File: config.mk
export PLATFORM = asap7
export DESIGN_NAME = dmem_bus_ctrl
export DESIGN_NICKNAME = d
export VERILOG_FILES = /design/src/rtl/dmem_pkg.sv /design/src/rtl/dmem_lane_align.sv /design/src/rtl/dmem_bus_ctrl.sv
export SDC_FILE = /design/constraint.sdc
export NUM_CORES = 1
export LEC_CHECK = 0
export BUFFER_PORTS_ARGS = -buffer_cell BUFx2_ASAP7_75t_R
export CAP_MARGIN = 20
export CORE_MARGIN = 3
export CORE_UTILIZATION = 35
export CORNER = TC
export CTS_CLUSTER_SIZE = 12
export DETAILED_ROUTE_END_ITERATION = 8
export PLACE_DENSITY = 0.56
export SYNTH_ARGS = -nofsm -noshare
export SYNTH_HDL_FRONTEND = slang
export SYNTH_HIERARCHICAL = 1
export SYNTH_MINIMUM_KEEP_SIZE = 0
export SYNTH_SLANG_ARGS = --single-unit
File: constraint.sdc
# times in ps, capacitances in fF
create_clock -name clk -period 360 [get_ports clk]
set_clock_uncertainty 10 [all_clocks]
set_input_delay 108 -clock clk [delete_from_list [all_inputs] [get_ports clk]]
set_output_delay 108 -clock clk [all_outputs]
set_load 1 [all_outputs]
File: src/rtl/dmem_pkg.sv
// Shared encodings for the data-memory bus controller: access sizes,
// fault causes, FSM states and the alignment rule.
package dmem_pkg;

    localparam logic [1:0] SZ_B = 2'b00;
    localparam logic [1:0] SZ_H = 2'b01;
    localparam logic [1:0] SZ_W = 2'b10;
    localparam logic [1:0] SZ_D = 2'b11;

    localparam logic [1:0] FC_NONE     = 2'b00;
    localparam logic [1:0] FC_MISALIGN = 2'b01;
    localparam logic [1:0] FC_TIMEOUT  = 2'b10;
    localparam logic [1:0] FC_ILLSIZE  = 2'b11;

    localparam logic [1:0] ST_IDLE  = 2'b00;
    localparam logic [1:0] ST_BUSY  = 2'b01;
    localparam logic [1:0] ST_DONE  = 2'b10;
    localparam logic [1:0] ST_FAULT = 2'b11;

    // An access is aligned when the address low bits below its size are zero.
    function automatic logic misaligned(input logic [1:0] size, input logic [2:0] addr_lo);
        logic r_mis;
        case (size)
            SZ_B:    r_mis = 1'b0;
            SZ_H:    r_mis = addr_lo[0];
            SZ_W:    r_mis = |addr_lo[1:0];
            default: r_mis = |addr_lo;
        endcase
        return r_mis;
    endfunction

endpackage

File: src/rtl/dmem_lane_align.sv
// Byte-lane steering: store data replicated across lanes, load data
// shifted down from its lane and sign/zero extended to XLEN.
module dmem_lane_align
    import dmem_pkg::*;
#(
    parameter  int XLEN   = 32,
    localparam int LANE_W = $clog2(XLEN/8)
) (
    input  logic [1:0]        i_wsize,
    input  logic [XLEN-1:0]   i_wdata,
    output logic [XLEN-1:0]   o_wdata_rep,
    input  logic [1:0]        i_rsize,
    input  logic [LANE_W-1:0] i_rlane,
    input  logic              i_rsigned,
    input  logic [XLEN-1:0]   i_rdata,
    output logic [XLEN-1:0]   o_rdata_ext
);

    logic [XLEN-1:0] w_shift;
    logic [XLEN-1:0] w_keep;
    logic            w_sign;

    assign w_shift = i_rdata >> {i_rlane, 3'b000};

    // Store replication: the narrow datum appears on every lane of its width.
    always_comb begin
        case (i_wsize)
            SZ_B:    o_wdata_rep = {(XLEN/8){i_wdata[7:0]}};
            SZ_H:    o_wdata_rep = {(XLEN/16){i_wdata[15:0]}};
            SZ_W:    o_wdata_rep = {(XLEN/32){i_wdata[31:0]}};
            default: o_wdata_rep = i_wdata;
        endcase
    end

    // Load extension: keep the low bits of the access, fill the rest with the sign or zero.
    always_comb begin
        case (i_rsize)
            SZ_B: begin
                w_keep = ~({XLEN{1'b1}} << 7'd8);
                w_sign = i_rsigned & w_shift[7];
            end
            SZ_H: begin
                w_keep = ~({XLEN{1'b1}} << 7'd16);
                w_sign = i_rsigned & w_shift[15];
            end
            SZ_W: begin
                w_keep = ~({XLEN{1'b1}} << 7'd32);
                w_sign = i_rsigned & w_shift[31];
            end
            default: begin
                w_keep = {XLEN{1'b1}};
                w_sign = 1'b0;
            end
        endcase
        o_rdata_ext = (w_shift & w_keep) | ({XLEN{w_sign}} & ~w_keep);
    end

endmodule

File: src/rtl/dmem_bus_ctrl.sv
// Data-memory bus controller: accepts one MEM-stage access, runs the
// ACKD_n wait-state handshake, and reports completion or a fault.
module dmem_bus_ctrl
    import dmem_pkg::*;
#(
    parameter int XLEN    = 32,
    parameter int TIMEOUT = 15
) (
    input  logic            clk,
    input  logic            rst,
    input  logic            req_valid,
    input  logic            req_write,
    input  logic [1:0]      req_size,
    input  logic            req_signed,
    input  logic [XLEN-1:0] req_addr,
    input  logic [XLEN-1:0] req_wdata,
    output logic            stall,
    output logic            rsp_valid,
    output logic [XLEN-1:0] rsp_rdata,
    output logic            fault,
    output logic [1:0]      fault_cause,
    output logic [XLEN-1:0] DAD,
    output logic [XLEN-1:0] ddt_o,
    output logic            ddt_oe,
    input  logic [XLEN-1:0] ddt_i,
    output logic            MREQ,
    output logic            WRITE,
    output logic [1:0]      SIZE,
    input  logic            ACKD_n
);

    localparam int         LANE_W = $clog2(XLEN/8);
    localparam logic [7:0] TO_L   = 8'(TIMEOUT);

    logic [1:0]      r_state;
    logic [7:0]      r_cnt;
    logic            r_signed;
    logic            r_rsp_valid;
    logic [XLEN-1:0] r_rdata;
    logic            r_fault;
    logic [1:0]      r_fault_cause;
    logic [XLEN-1:0] r_dad;
    logic [XLEN-1:0] r_ddt_o;
    logic            r_ddt_oe;
    logic            r_mreq;
    logic            r_write;
    logic [1:0]      r_size;

    logic [XLEN-1:0] w_wdata_rep;
    logic [XLEN-1:0] w_rdata_ext;
    logic [7:0]      w_cnt_nxt;
    logic            w_illsize;
    logic            w_misalign;

    dmem_lane_align #(.XLEN(XLEN)) u_align (
        .i_wsize     (req_size),
        .i_wdata     (req_wdata),
        .o_wdata_rep (w_wdata_rep),
        .i_rsize     (r_size),
        .i_rlane     (r_dad[LANE_W-1:0]),
        .i_rsigned   (r_signed),
        .i_rdata     (ddt_i),
        .o_rdata_ext (w_rdata_ext)
    );

    assign w_illsize  = (req_size == SZ_D) && (XLEN == 32);
    assign w_misalign = misaligned(req_size, req_addr[2:0]);
    assign w_cnt_nxt  = (r_cnt == 8'hFF) ? r_cnt : r_cnt + 8'd1;

    assign stall       = ((r_state == ST_IDLE) && req_valid) || (r_state == ST_BUSY);
    assign rsp_valid   = r_rsp_valid;
    assign rsp_rdata   = r_rdata;
    assign fault       = r_fault;
    assign fault_cause = r_fault_cause;
    assign DAD         = r_dad;
    assign ddt_o       = r_ddt_o;
    assign ddt_oe      = r_ddt_oe;
    assign MREQ        = r_mreq;
    assign WRITE       = r_write;
    assign SIZE        = r_size;

    // Access FSM, wait-state counter and registered bus/response outputs.
    always_ff @(posedge clk) begin
        if (rst) begin
            r_state       <= ST_IDLE;
            r_cnt         <= 8'd0;
            r_signed      <= 1'b0;
            r_rsp_valid   <= 1'b0;
            r_rdata       <= '0;
            r_fault       <= 1'b0;
            r_fault_cause <= FC_NONE;
            r_dad         <= '0;
            r_ddt_o       <= '0;
            r_ddt_oe      <= 1'b0;
            r_mreq        <= 1'b0;
            r_write       <= 1'b0;
            r_size        <= SZ_B;
        end else begin
            r_rsp_valid   <= 1'b0;
            r_rdata       <= '0;
            r_fault       <= 1'b0;
            r_fault_cause <= FC_NONE;
            case (r_state)
                ST_IDLE: begin
                    if (!req_valid) begin
                        r_state <= ST_IDLE;
                    end else if (w_illsize) begin
                        r_state       <= ST_FAULT;
                        r_fault       <= 1'b1;
                        r_fault_cause <= FC_ILLSIZE;
                    end else if (w_misalign) begin
                        r_state       <= ST_FAULT;
                        r_fault       <= 1'b1;
                        r_fault_cause <= FC_MISALIGN;
                    end else begin
                        r_state  <= ST_BUSY;
                        r_cnt    <= 8'd0;
                        r_dad    <= req_addr;
                        r_size   <= req_size;
                        r_signed <= req_signed;
                        r_write  <= req_write;
                        r_ddt_oe <= req_write;
                        r_ddt_o  <= w_wdata_rep;
                        r_mreq   <= 1'b1;
                    end
                end
                ST_BUSY: begin
                    if (!ACKD_n) begin
                        r_state     <= ST_DONE;
                        r_rsp_valid <= 1'b1;
                        r_rdata     <= r_write ? '0 : w_rdata_ext;
                        r_mreq      <= 1'b0;
                        r_ddt_oe    <= 1'b0;
                        r_write     <= 1'b0;
                    end else if (w_cnt_nxt == TO_L) begin
                        r_cnt         <= w_cnt_nxt;
                        r_state       <= ST_FAULT;
                        r_fault       <= 1'b1;
                        r_fault_cause <= FC_TIMEOUT;
                        r_mreq        <= 1'b0;
                        r_ddt_oe      <= 1'b0;
                        r_write       <= 1'b0;
                    end else begin
                        r_cnt <= w_cnt_nxt;
                    end
                end
                ST_DONE:  r_state <= ST_IDLE;
                ST_FAULT: r_state <= ST_IDLE;
                default:  r_state <= ST_IDLE;
            endcase
        end
    end

endmodule

==> results of run 1 <==
## synthesized netlist by cell type, types with 2 or more instances
library cell	n	area (µm²)
AO21x1_ASAP7_75t_R	149	13.0
INVx1_ASAP7_75t_R	124	5.42
DFFHQNx1_ASAP7_75t_R	115	33.5
AND2x2_ASAP7_75t_R	95	8.31
OA211x2_ASAP7_75t_R	70	8.16
BUFx2_ASAP7_75t_R	45	3.28
OA21x2_ASAP7_75t_R	24	2.45
NOR2x1_ASAP7_75t_R	11	0.962
AO21x2_ASAP7_75t_R	10	1.02
OR3x1_ASAP7_75t_R	9	0.787
AND3x1_ASAP7_75t_R	7	0.612
AO22x1_ASAP7_75t_R	7	0.919
BUFx6f_ASAP7_75t_R	6	0.875
BUFx3_ASAP7_75t_R	5	0.437
OAI21x1_ASAP7_75t_R	5	0.583
AO32x1_ASAP7_75t_R	3	0.350
BUFx4f_ASAP7_75t_R	3	0.350
OR2x2_ASAP7_75t_R	3	0.262
AND4x2_ASAP7_75t_R	2	0.233
NAND2x1_ASAP7_75t_R	2	0.175
NAND2x2_ASAP7_75t_R	2	0.292
## final timing paths
path | to | depth (start not counted) | startpoint
max reg2reg | rsp_rdata[24]$_SDFF_PP0_ | 7 | DAD[1]$_SDFFE_PP0P_
min | r_cnt[3]$_SDFFE_PP0P_ | 2 | rst
max | stall | 3 | r_state[0]$_SDFFE_PP0P_
min reg2reg | r_cnt[6]$_SDFFE_PP0P_ | 1 | r_cnt[6]$_SDFFE_PP0P_
## worst max-delay path: cells and delay by family, from the launching register on
kind / cells / cell delay, ps
AOI/OAI and AO/OA: 1 / 30
buffers and inverters: 2 / 50
DFF: 1 / 64
## state kept, by name, summed over array words and instances (netlist names)
signal and count:
rsp_rdata 32, fault_cause 2, WRITE 1, MREQ 1, DAD 32, r_signed 1
fault 1, ddt_o 32, r_cnt 8, SIZE 2, rsp_valid 1, r_state 2
## final cells by class
| class | instances | area [µm²] | share of cell area |
|---|---|---|---|
| Timing Repair Buffer | 224 | 16.9 | 0.161 |
| Clock inverter | 3 | 0.248 | 0.00237 |
| Multi-Input combinational cell | 411 | 39.8 | 0.379 |
| Inverter | 125 | 5.54 | 0.0529 |
| Sequential cell | 115 | 33.5 | 0.320 |
| Tap cell | 112 | 3.27 | 0.0312 |
| Clock buffer | 28 | 5.55 | 0.0530 |
## stage by stage
step,util,power (µW),std cells,area [µm²],setup slack [ps]
finish,0.449,1130,1018,105,14.9
CTS,0.449,1140,1018,105,5.87
global route,0.449,1170,1018,105,1.54
floorplan,-,603,711,84.0,49.7
detailed placement,0.424,663,987,99.0,27.0
global placement,0.424,663,987,99.0,29.4
## cells by family (layout without fill, tap and decap cells)
kind of cell           Yosys count  in the layout  share of synthesized area
buffers and inverters          185            380                      0.127
flip-flops                     115            115                      0.399
XOR/XNOR                         1              1                    0.00191
AO/OA/AOI/OAI                  272            272                      0.323
AND/OR/NAND/NOR                138            138                      0.148
## power groups by stage
stage	Clock [µW]	Combinational [µW]	Sequential, µW
global route	501	243	421
CTS	489	233	421
detailed placement	0	232	432
global placement	0	232	432
floorplan	0	173	430
finish	483	229	420
## metal layers
metal	vias up	routed length (µm)
M5	0	262
M3	383	1070
M2	3501	932
M4	128	388
M7	-	0
M6	0	0
M1	2720	-
==> flow_summary.ini, run 1 <==
[drt]
route.detailed.vias_per_inst = 6.61
drtIter0Drc = 161
detailedRoute.firstPassIterationCount = 4
wl_per_cell_um = 2.60
drc_errors = 0
totalWireLength_um = 2650
num_vias = 6732
antenna_violating_nets_post_route = 0

[clocking]
numCtsBuffers = 17
tritoncts = built
clkLatencyLatePin_ps = 83
cts.path.max_buffers = 2
cts_max_level = 4
worst_setup_hold_path_clk_slew_ps = 14
cts_root_buf = BUFx4_ASAP7_75t_R
cts-hold-fix-buffers = 0
postCtsResizedCells = 1
postCtsSetupBuffers = 0
clock_sink_count = 115

[power_and_ir_drop]
power.net_switching_uw = 278
pwr-share-comb = 0.203
vdd_drop_max_uv = 3520
p_int_uw = 854
share_of_power_burned_in_registers = 0.371
power.density_cell_area_mw_per_mm2 = 10800
netSwitchingFraction = 0.246
leakagePower_uw = 0.103
clock_power_share = 0.426

[floorplan]
vert_die_dim_um = 21.5
design.die.area_um2 = 462
std_cell_rows = 56
ios = 210
initial_core_util = 0.360
core-area_um2 = 234
die_span_in_x_um = 21.5

[global_route]
grt_max_degree = 47
m3_usage = 0.113
gr-usage-all-layers = 0.0670
grt_pass1_vias = 6330
grt.busiest_layer = M2
use_m2 = 0.130
grtUsagem4 = 0.0503
grt-ovfl-total = 0
first_pass_grt_wire_length_um = 3800

[synth]
postSynth.topFlopCell = DFFHQNx1_ASAP7_75t_R
syn_nets = 815
synth_seq_cells = 115
ys.warnings.count = 33
synth_area_per_cell_um2 = 0.118
yosysSeqAreaShare = 0.399
ys_types = 35
post_synthesis_cells = 711
synthesis.area_um2 = 84.0
async_reset_ff_frac = 0

[critical_path]
timing.reg2reg.setup_slack_ps = 43
cp.required_ps = 242
critical-path-slowest-cell = DFFHQNx1_ASAP7_75t_R
crit_path_largest_cell_delay_ps = 64
endpoint_kind = output port
critical_path.max_fanout = 5
crit_path_arrival_time_ps = 227
path_cells = INVx1, OA21x2, BUFx2
cp-start-kind = register
critical_path_class = reg -> out

[finish]
layout.cells.most_common = BUFx2_ASAP7_75t_R
layout_filler_cell_count = 1257
final_cell_mix = BUFx2_ASAP7_75t_R, AO21x1_ASAP7_75t_R, INVx1_ASAP7_75t_R, DFFHQNx1_ASAP7_75t_R, AND2x2_ASAP7_75t_R
layout-area-overhead-vs-synth_pct = 24.8
post_route_cells_drive_above_1_share = 0.518
nNetsFinal = 998
antenna-diode-count = 0

[placement]
placement.io_buffers = 209
dp_hpwl_um = 2060
gpl.final_weighted_congestion = 0.516

[timing]
min_period_ps = 345
worst_slew_pin_slew_ps = 112
post-route-period-util = 0.959
timing.slew.headroom = 0.649
fmaxAchievable_ghz = 2.90
final_setup_violations = 0
final-max-slew-violation-count = 0
setup_total_negative_slack_ps = 0
worst_hold_slack_ps = 37.3
finalHoldViolations = 0
setup_repair_after_global_routing_missed_its_margin = false

[worst_hold_path]
hold_path_class = in -> reg

[status]
run_status = complete, no violations

[flow_run]
cap_violations = 0
(Power assumes the default switching activity.)
==> run 2: changes to the inputs <==
- GPL_TIMING_DRIVEN: not set -> 0
- SETUP_SLACK_MARGIN: not set -> 15.0
- clock period: 360 -> 390 ps (I/O delays scaled with it)
==> run 2 against run 1 <==
Net effect: via count grew 2.2%; total power shrank 6.9%; die area is the same.
==> flow_summary.ini, run 2 (synthesized netlist as in run 1, its figures left out) <==
[status]
run_status = complete, no violations

[global_route]
grt_pass1_vias = 6456
first_pass_grt_wire_length_um = 3870
gr-usage-all-layers = 0.0694
grt-ovfl-total = 0
grt_max_degree = 17

[timing]
timing.slew.headroom = 0.766
min_period_ps = 355
final_setup_violations = 0
worst_slew_pin_slew_ps = 74.7
fmaxAchievable_ghz = 2.82
postLayoutSetupSlackWorst_ps = 35.0
setup_repair_after_global_routing_missed_its_margin = false
setup_total_negative_slack_ps = 0
post-route-period-util = 0.910
finalHoldViolations = 0
final-max-slew-violation-count = 0

[finish]
postLayoutCoreUtil = 0.464
layout-area-overhead-vs-synth_pct = 28.9
area_taken_by_flip_flops_and_latches_um2 = 33.5
antenna-diode-count = 0
layout_filler_cell_count = 1297
post_route_cells_drive_above_1_share = 0.538
layoutNonFillerInstCount = 1063
nNetsFinal = 1043
layout.cells.most_common = BUFx2_ASAP7_75t_R
final_cell_mix = BUFx2_ASAP7_75t_R, AO21x1_ASAP7_75t_R, INVx1_ASAP7_75t_R, DFFHQNx1_ASAP7_75t_R, AND2x2_ASAP7_75t_R
multi_input_comb_area_um2 = 39.8

[floorplan]
ios = 210
vert_die_dim_um = 21.5
die_span_in_x_um = 21.5
core-area_um2 = 234
design.die.area_um2 = 462
std_cell_rows = 56
initial_core_util = 0.360

[clocking]
cts-hold-fix-buffers = 0
clock_sink_count = 115
numCtsBuffers = 17
postCtsSetupBuffers = 0
cts.path.max_buffers = 2
cts_root_buf = BUFx4_ASAP7_75t_R
clkLatencyLatePin_ps = 84
postCtsResizedCells = 0
cts_max_level = 4
tritoncts = built
worst_setup_hold_path_clk_slew_ps = 15

[placement]
placement.io_buffers = 209
gpl.final_weighted_congestion = 0.533
dp_cells = 1032
dp_hpwl_um = 2250
place_ws_ps = 37.3

[critical_path]
path_cells = INVx1, OA21x2, BUFx2
crit_path_largest_cell_delay_ps = 64
critical-path-slowest-cell = DFFHQNx1_ASAP7_75t_R
crit_path_arrival_time_ps = 228
cp-start-kind = register
endpoint_kind = output port
cp.required_ps = 263
critical_path.max_fanout = 5
critical_path_class = reg -> out
timing.reg2reg.setup_slack_ps = 68

[flow_run]
cap_violations = 0

[drt]
antenna_violating_nets_post_route = 0
totalWireLength_um = 2730
detailedRoute.firstPassIterationCount = 4
num_vias = 6878
wl_per_cell_um = 2.57
route.detailed.vias_per_inst = 6.47
drtIter0Drc = 191
drc_errors = 0

[power_and_ir_drop]
power.density_cell_area_mw_per_mm2 = 9740
vdd_drop_max_uv = 2810
total_design_power_uw = 1050
leakagePower_uw = 0.107

[worst_hold_path]
hold_path_class = in -> reg
==> run 2: changes by cell type in the layout (fill, tap and decap cells not counted), moves of 2 or more <==
cell                previous run  this run
BUFx6f_ASAP7_75t_R             4         6
INVx1_ASAP7_75t_R            122       124
BUFx2_ASAP7_75t_R            209       255
BUFx3_ASAP7_75t_R             10         5
==> run 2: worst max-delay path: cells and delay by family (launching register included) <==
family / cells / cell delay, ps
flip-flops: 1 / 64
buffers and inverters: 2 / 50
AO/OA/AOI/OAI: 1 / 30
==> run 2: worst paths after layout <==
check | cells after the start | end | start
worst min-delay path | 2 | r_cnt[3]$_SDFFE_PP0P_ | rst
worst min register to register | 1 | r_cnt[6]$_SDFFE_PP0P_ | r_cnt[6]$_SDFFE_PP0P_
worst max register to register | 10 | rsp_rdata[23]$_SDFF_PP0_ | DAD[1]$_SDFFE_PP0P_
worst max-delay path | 3 | stall | r_state[0]$_SDFFE_PP0P_
==> run 2: layout make-up <==
type                       count  area share
clock inverter                 4     0.00269
clock buffer                  27      0.0506
multi-input combinational    411       0.367
tap                          112      0.0302
sequential                   115       0.310
inverter                     125      0.0508
buffer                        60      0.0481
timing repair buffer         209       0.141
==> run 2: report_power, final <==
part           internal (µW)  total, µW  switching (µW)
clock network            293        443             150
logic                    122        224             103
registers                381        387            5.88
==> run 2: stage by stage <==
| stage | area (µm²) | hold WS, ps |
|---|---|---|
| 6_report | 108 | 44.0 |
| 5_1_grt | 108 | 40.5 |
| 4_1_cts | 108 | 40.9 |
| 3_5_place_dp | 102 | 58.2 |
| 3_3_place_gp | 102 | 58.9 |
| 2_1_floorplan | 84.0 | 54.8 |
==> run 2: routing by layer <==
layer	share of wire	up-vias	track usage	routed length, µm
M1	-	2810	-	-
M2	0.35	3539	0.134	967
M3	0.42	386	0.123	1140
M4	0.14	143	0.0473	374
M5	0.092	0	0.0407	250
M6	0	0	0	0
M7	0	-	0	0
==> run 3: changes to the inputs <==
- RECOVER_POWER: not set -> 50
==> run 3 against run 2 <==
Net effect: clock-buffer cell count stayed put; critical path type unchanged; sequential cell count stayed put; total power is 0.22% lower; critical path depth stayed put; first-iteration DRC count is 2.1% higher; largest cell class unchanged.
==> flow_summary.ini, run 3 (synthesized netlist as in run 1, its figures left out) <==
[placement]
gpl.final_weighted_congestion = 0.533
placement.io_buffers = 209
dp_hpwl_um = 2250
dp_cells = 1032

[finish]
area_taken_by_flip_flops_and_latches_um2 = 33.5
layout_filler_cell_count = 1306
post_route_cells_drive_above_1_share = 0.537
layout.cells.most_common = BUFx2_ASAP7_75t_R
antenna-diode-count = 0
nNetsFinal = 1043
final_cell_mix = BUFx2_ASAP7_75t_R, AO21x1_ASAP7_75t_R, INVx1_ASAP7_75t_R, DFFHQNx1_ASAP7_75t_R, AND2x2_ASAP7_75t_R
layout-area-overhead-vs-synth_pct = 28.3
multi_input_comb_area_um2 = 39.7
layoutNonFillerInstCount = 1063

[timing]
final-max-slew-violation-count = 0
fmaxAchievable_ghz = 2.82
worst_slew_pin_slew_ps = 74.7
setup_total_negative_slack_ps = 0
setup_repair_after_global_routing_missed_its_margin = false
finalHoldViolations = 0
timing.slew.headroom = 0.767
final_setup_violations = 0
post-route-period-util = 0.911
min_period_ps = 355

[clocking]
cts_max_level = 4
cts_root_buf = BUFx4_ASAP7_75t_R
clock_sink_count = 115
postCtsResizedCells = 0
worst_setup_hold_path_clk_slew_ps = 15
numCtsBuffers = 17
clkLatencyLatePin_ps = 84
postCtsSetupBuffers = 0
cts-hold-fix-buffers = 0
tritoncts = built
cts.path.max_buffers = 2

[power_and_ir_drop]
power.density_cell_area_mw_per_mm2 = 9770
leakagePower_uw = 0.106
vdd_drop_max_uv = 2810

[global_route]
gr-usage-all-layers = 0.0694
first_pass_grt_wire_length_um = 3870
grt-ovfl-total = 0
grt_max_degree = 17
grt_pass1_vias = 6456

[drt]
totalWireLength_um = 2730
num_vias = 6870
drc_errors = 0
routed-wl-m4_um = 377
route.m3.wl_um = 1140
routedLengthm2_um = 963
drtIter0Drc = 195
antenna_violating_nets_post_route = 0
route.detailed.vias_per_inst = 6.46
detailedRoute.firstPassIterationCount = 4
wl_per_cell_um = 2.57

[critical_path]
critical-path-slowest-cell = DFFHQNx1_ASAP7_75t_R
critical_path.max_fanout = 5
crit_path_largest_cell_delay_ps = 64
cp.required_ps = 263
critical_path_class = reg -> out
worstSetupStartpoint = r_state[0]$_SDFFE_PP0P_
cp-start-kind = register
path_cells = INVx1, OA21x2, BUFx2
timing.reg2reg.setup_slack_ps = 56
crit_path_arrival_time_ps = 228
endpoint_kind = output port
reg_to_reg_startpoint = DAD[1]$_SDFFE_PP0P_

[floorplan]
die_span_in_x_um = 21.5
std_cell_rows = 56
initial_core_util = 0.360
design.die.area_um2 = 462
ios = 210
vert_die_dim_um = 21.5
core-area_um2 = 234

[worst_hold_path]
hold_path_startpoint = rst
hold_path_class = in -> reg

[flow_run]
cap_violations = 0

[status]
run_status = complete, no violations
## run 3: metal layers
layer / vias to the layer above / part of all wire / GRT usage
M1: 2810 / - / -
M2: 3528 / 0.35 / 0.134
M3: 395 / 0.42 / 0.123
M4: 137 / 0.14 / 0.0473
M5: 0 / 0.091 / 0.0407
M6: 0 / 0 / 0
M7: - / 0 / 0
## run 3: metrics by stage
stage          power [µW]  setup WS (ps)  utilization  hold slack [ps]  cell area, µm²
2_1_floorplan         557           70.7            -             54.8            84.0
3_3_place_gp          623           36.4        0.439             58.9             102
3_5_place_dp          623           37.3        0.439             58.2             102
4_1_cts              1060           30.4        0.464             40.9             108
5_1_grt              1080           23.8        0.461             40.5             108
6_report             1050           34.8        0.461             44.1             108
## run 3: area by class of cell
type / instances / share of cell area
buffer: 60 / 0.0440
clock buffer: 27 / 0.0509
clock inverter: 4 / 0.00271
inverter: 125 / 0.0510
multi-input combinational: 411 / 0.368
sequential: 115 / 0.311
tap: 112 / 0.0303
timing repair buffer: 209 / 0.141
## run 3: report_power, final
part | switching, µW | internal [µW]
logic | 102 | 119
clock network | 151 | 293
registers | 5.76 | 381
## run 3: path summary, 6_finish.rpt
path / end / cells past startpoint
min: r_cnt[3]$_SDFFE_PP0P_ / 2
max: stall / 3
max reg2reg: rsp_rdata[23]$_SDFF_PP0_ / 10
min reg2reg: r_cnt[6]$_SDFFE_PP0P_ / 1
## run 3: worst max-delay path: cells and delay by family, from the launching register on
kind            cells  cell delay, ps
flops               1              64
buf+inv             2              50
compound gates      1              30
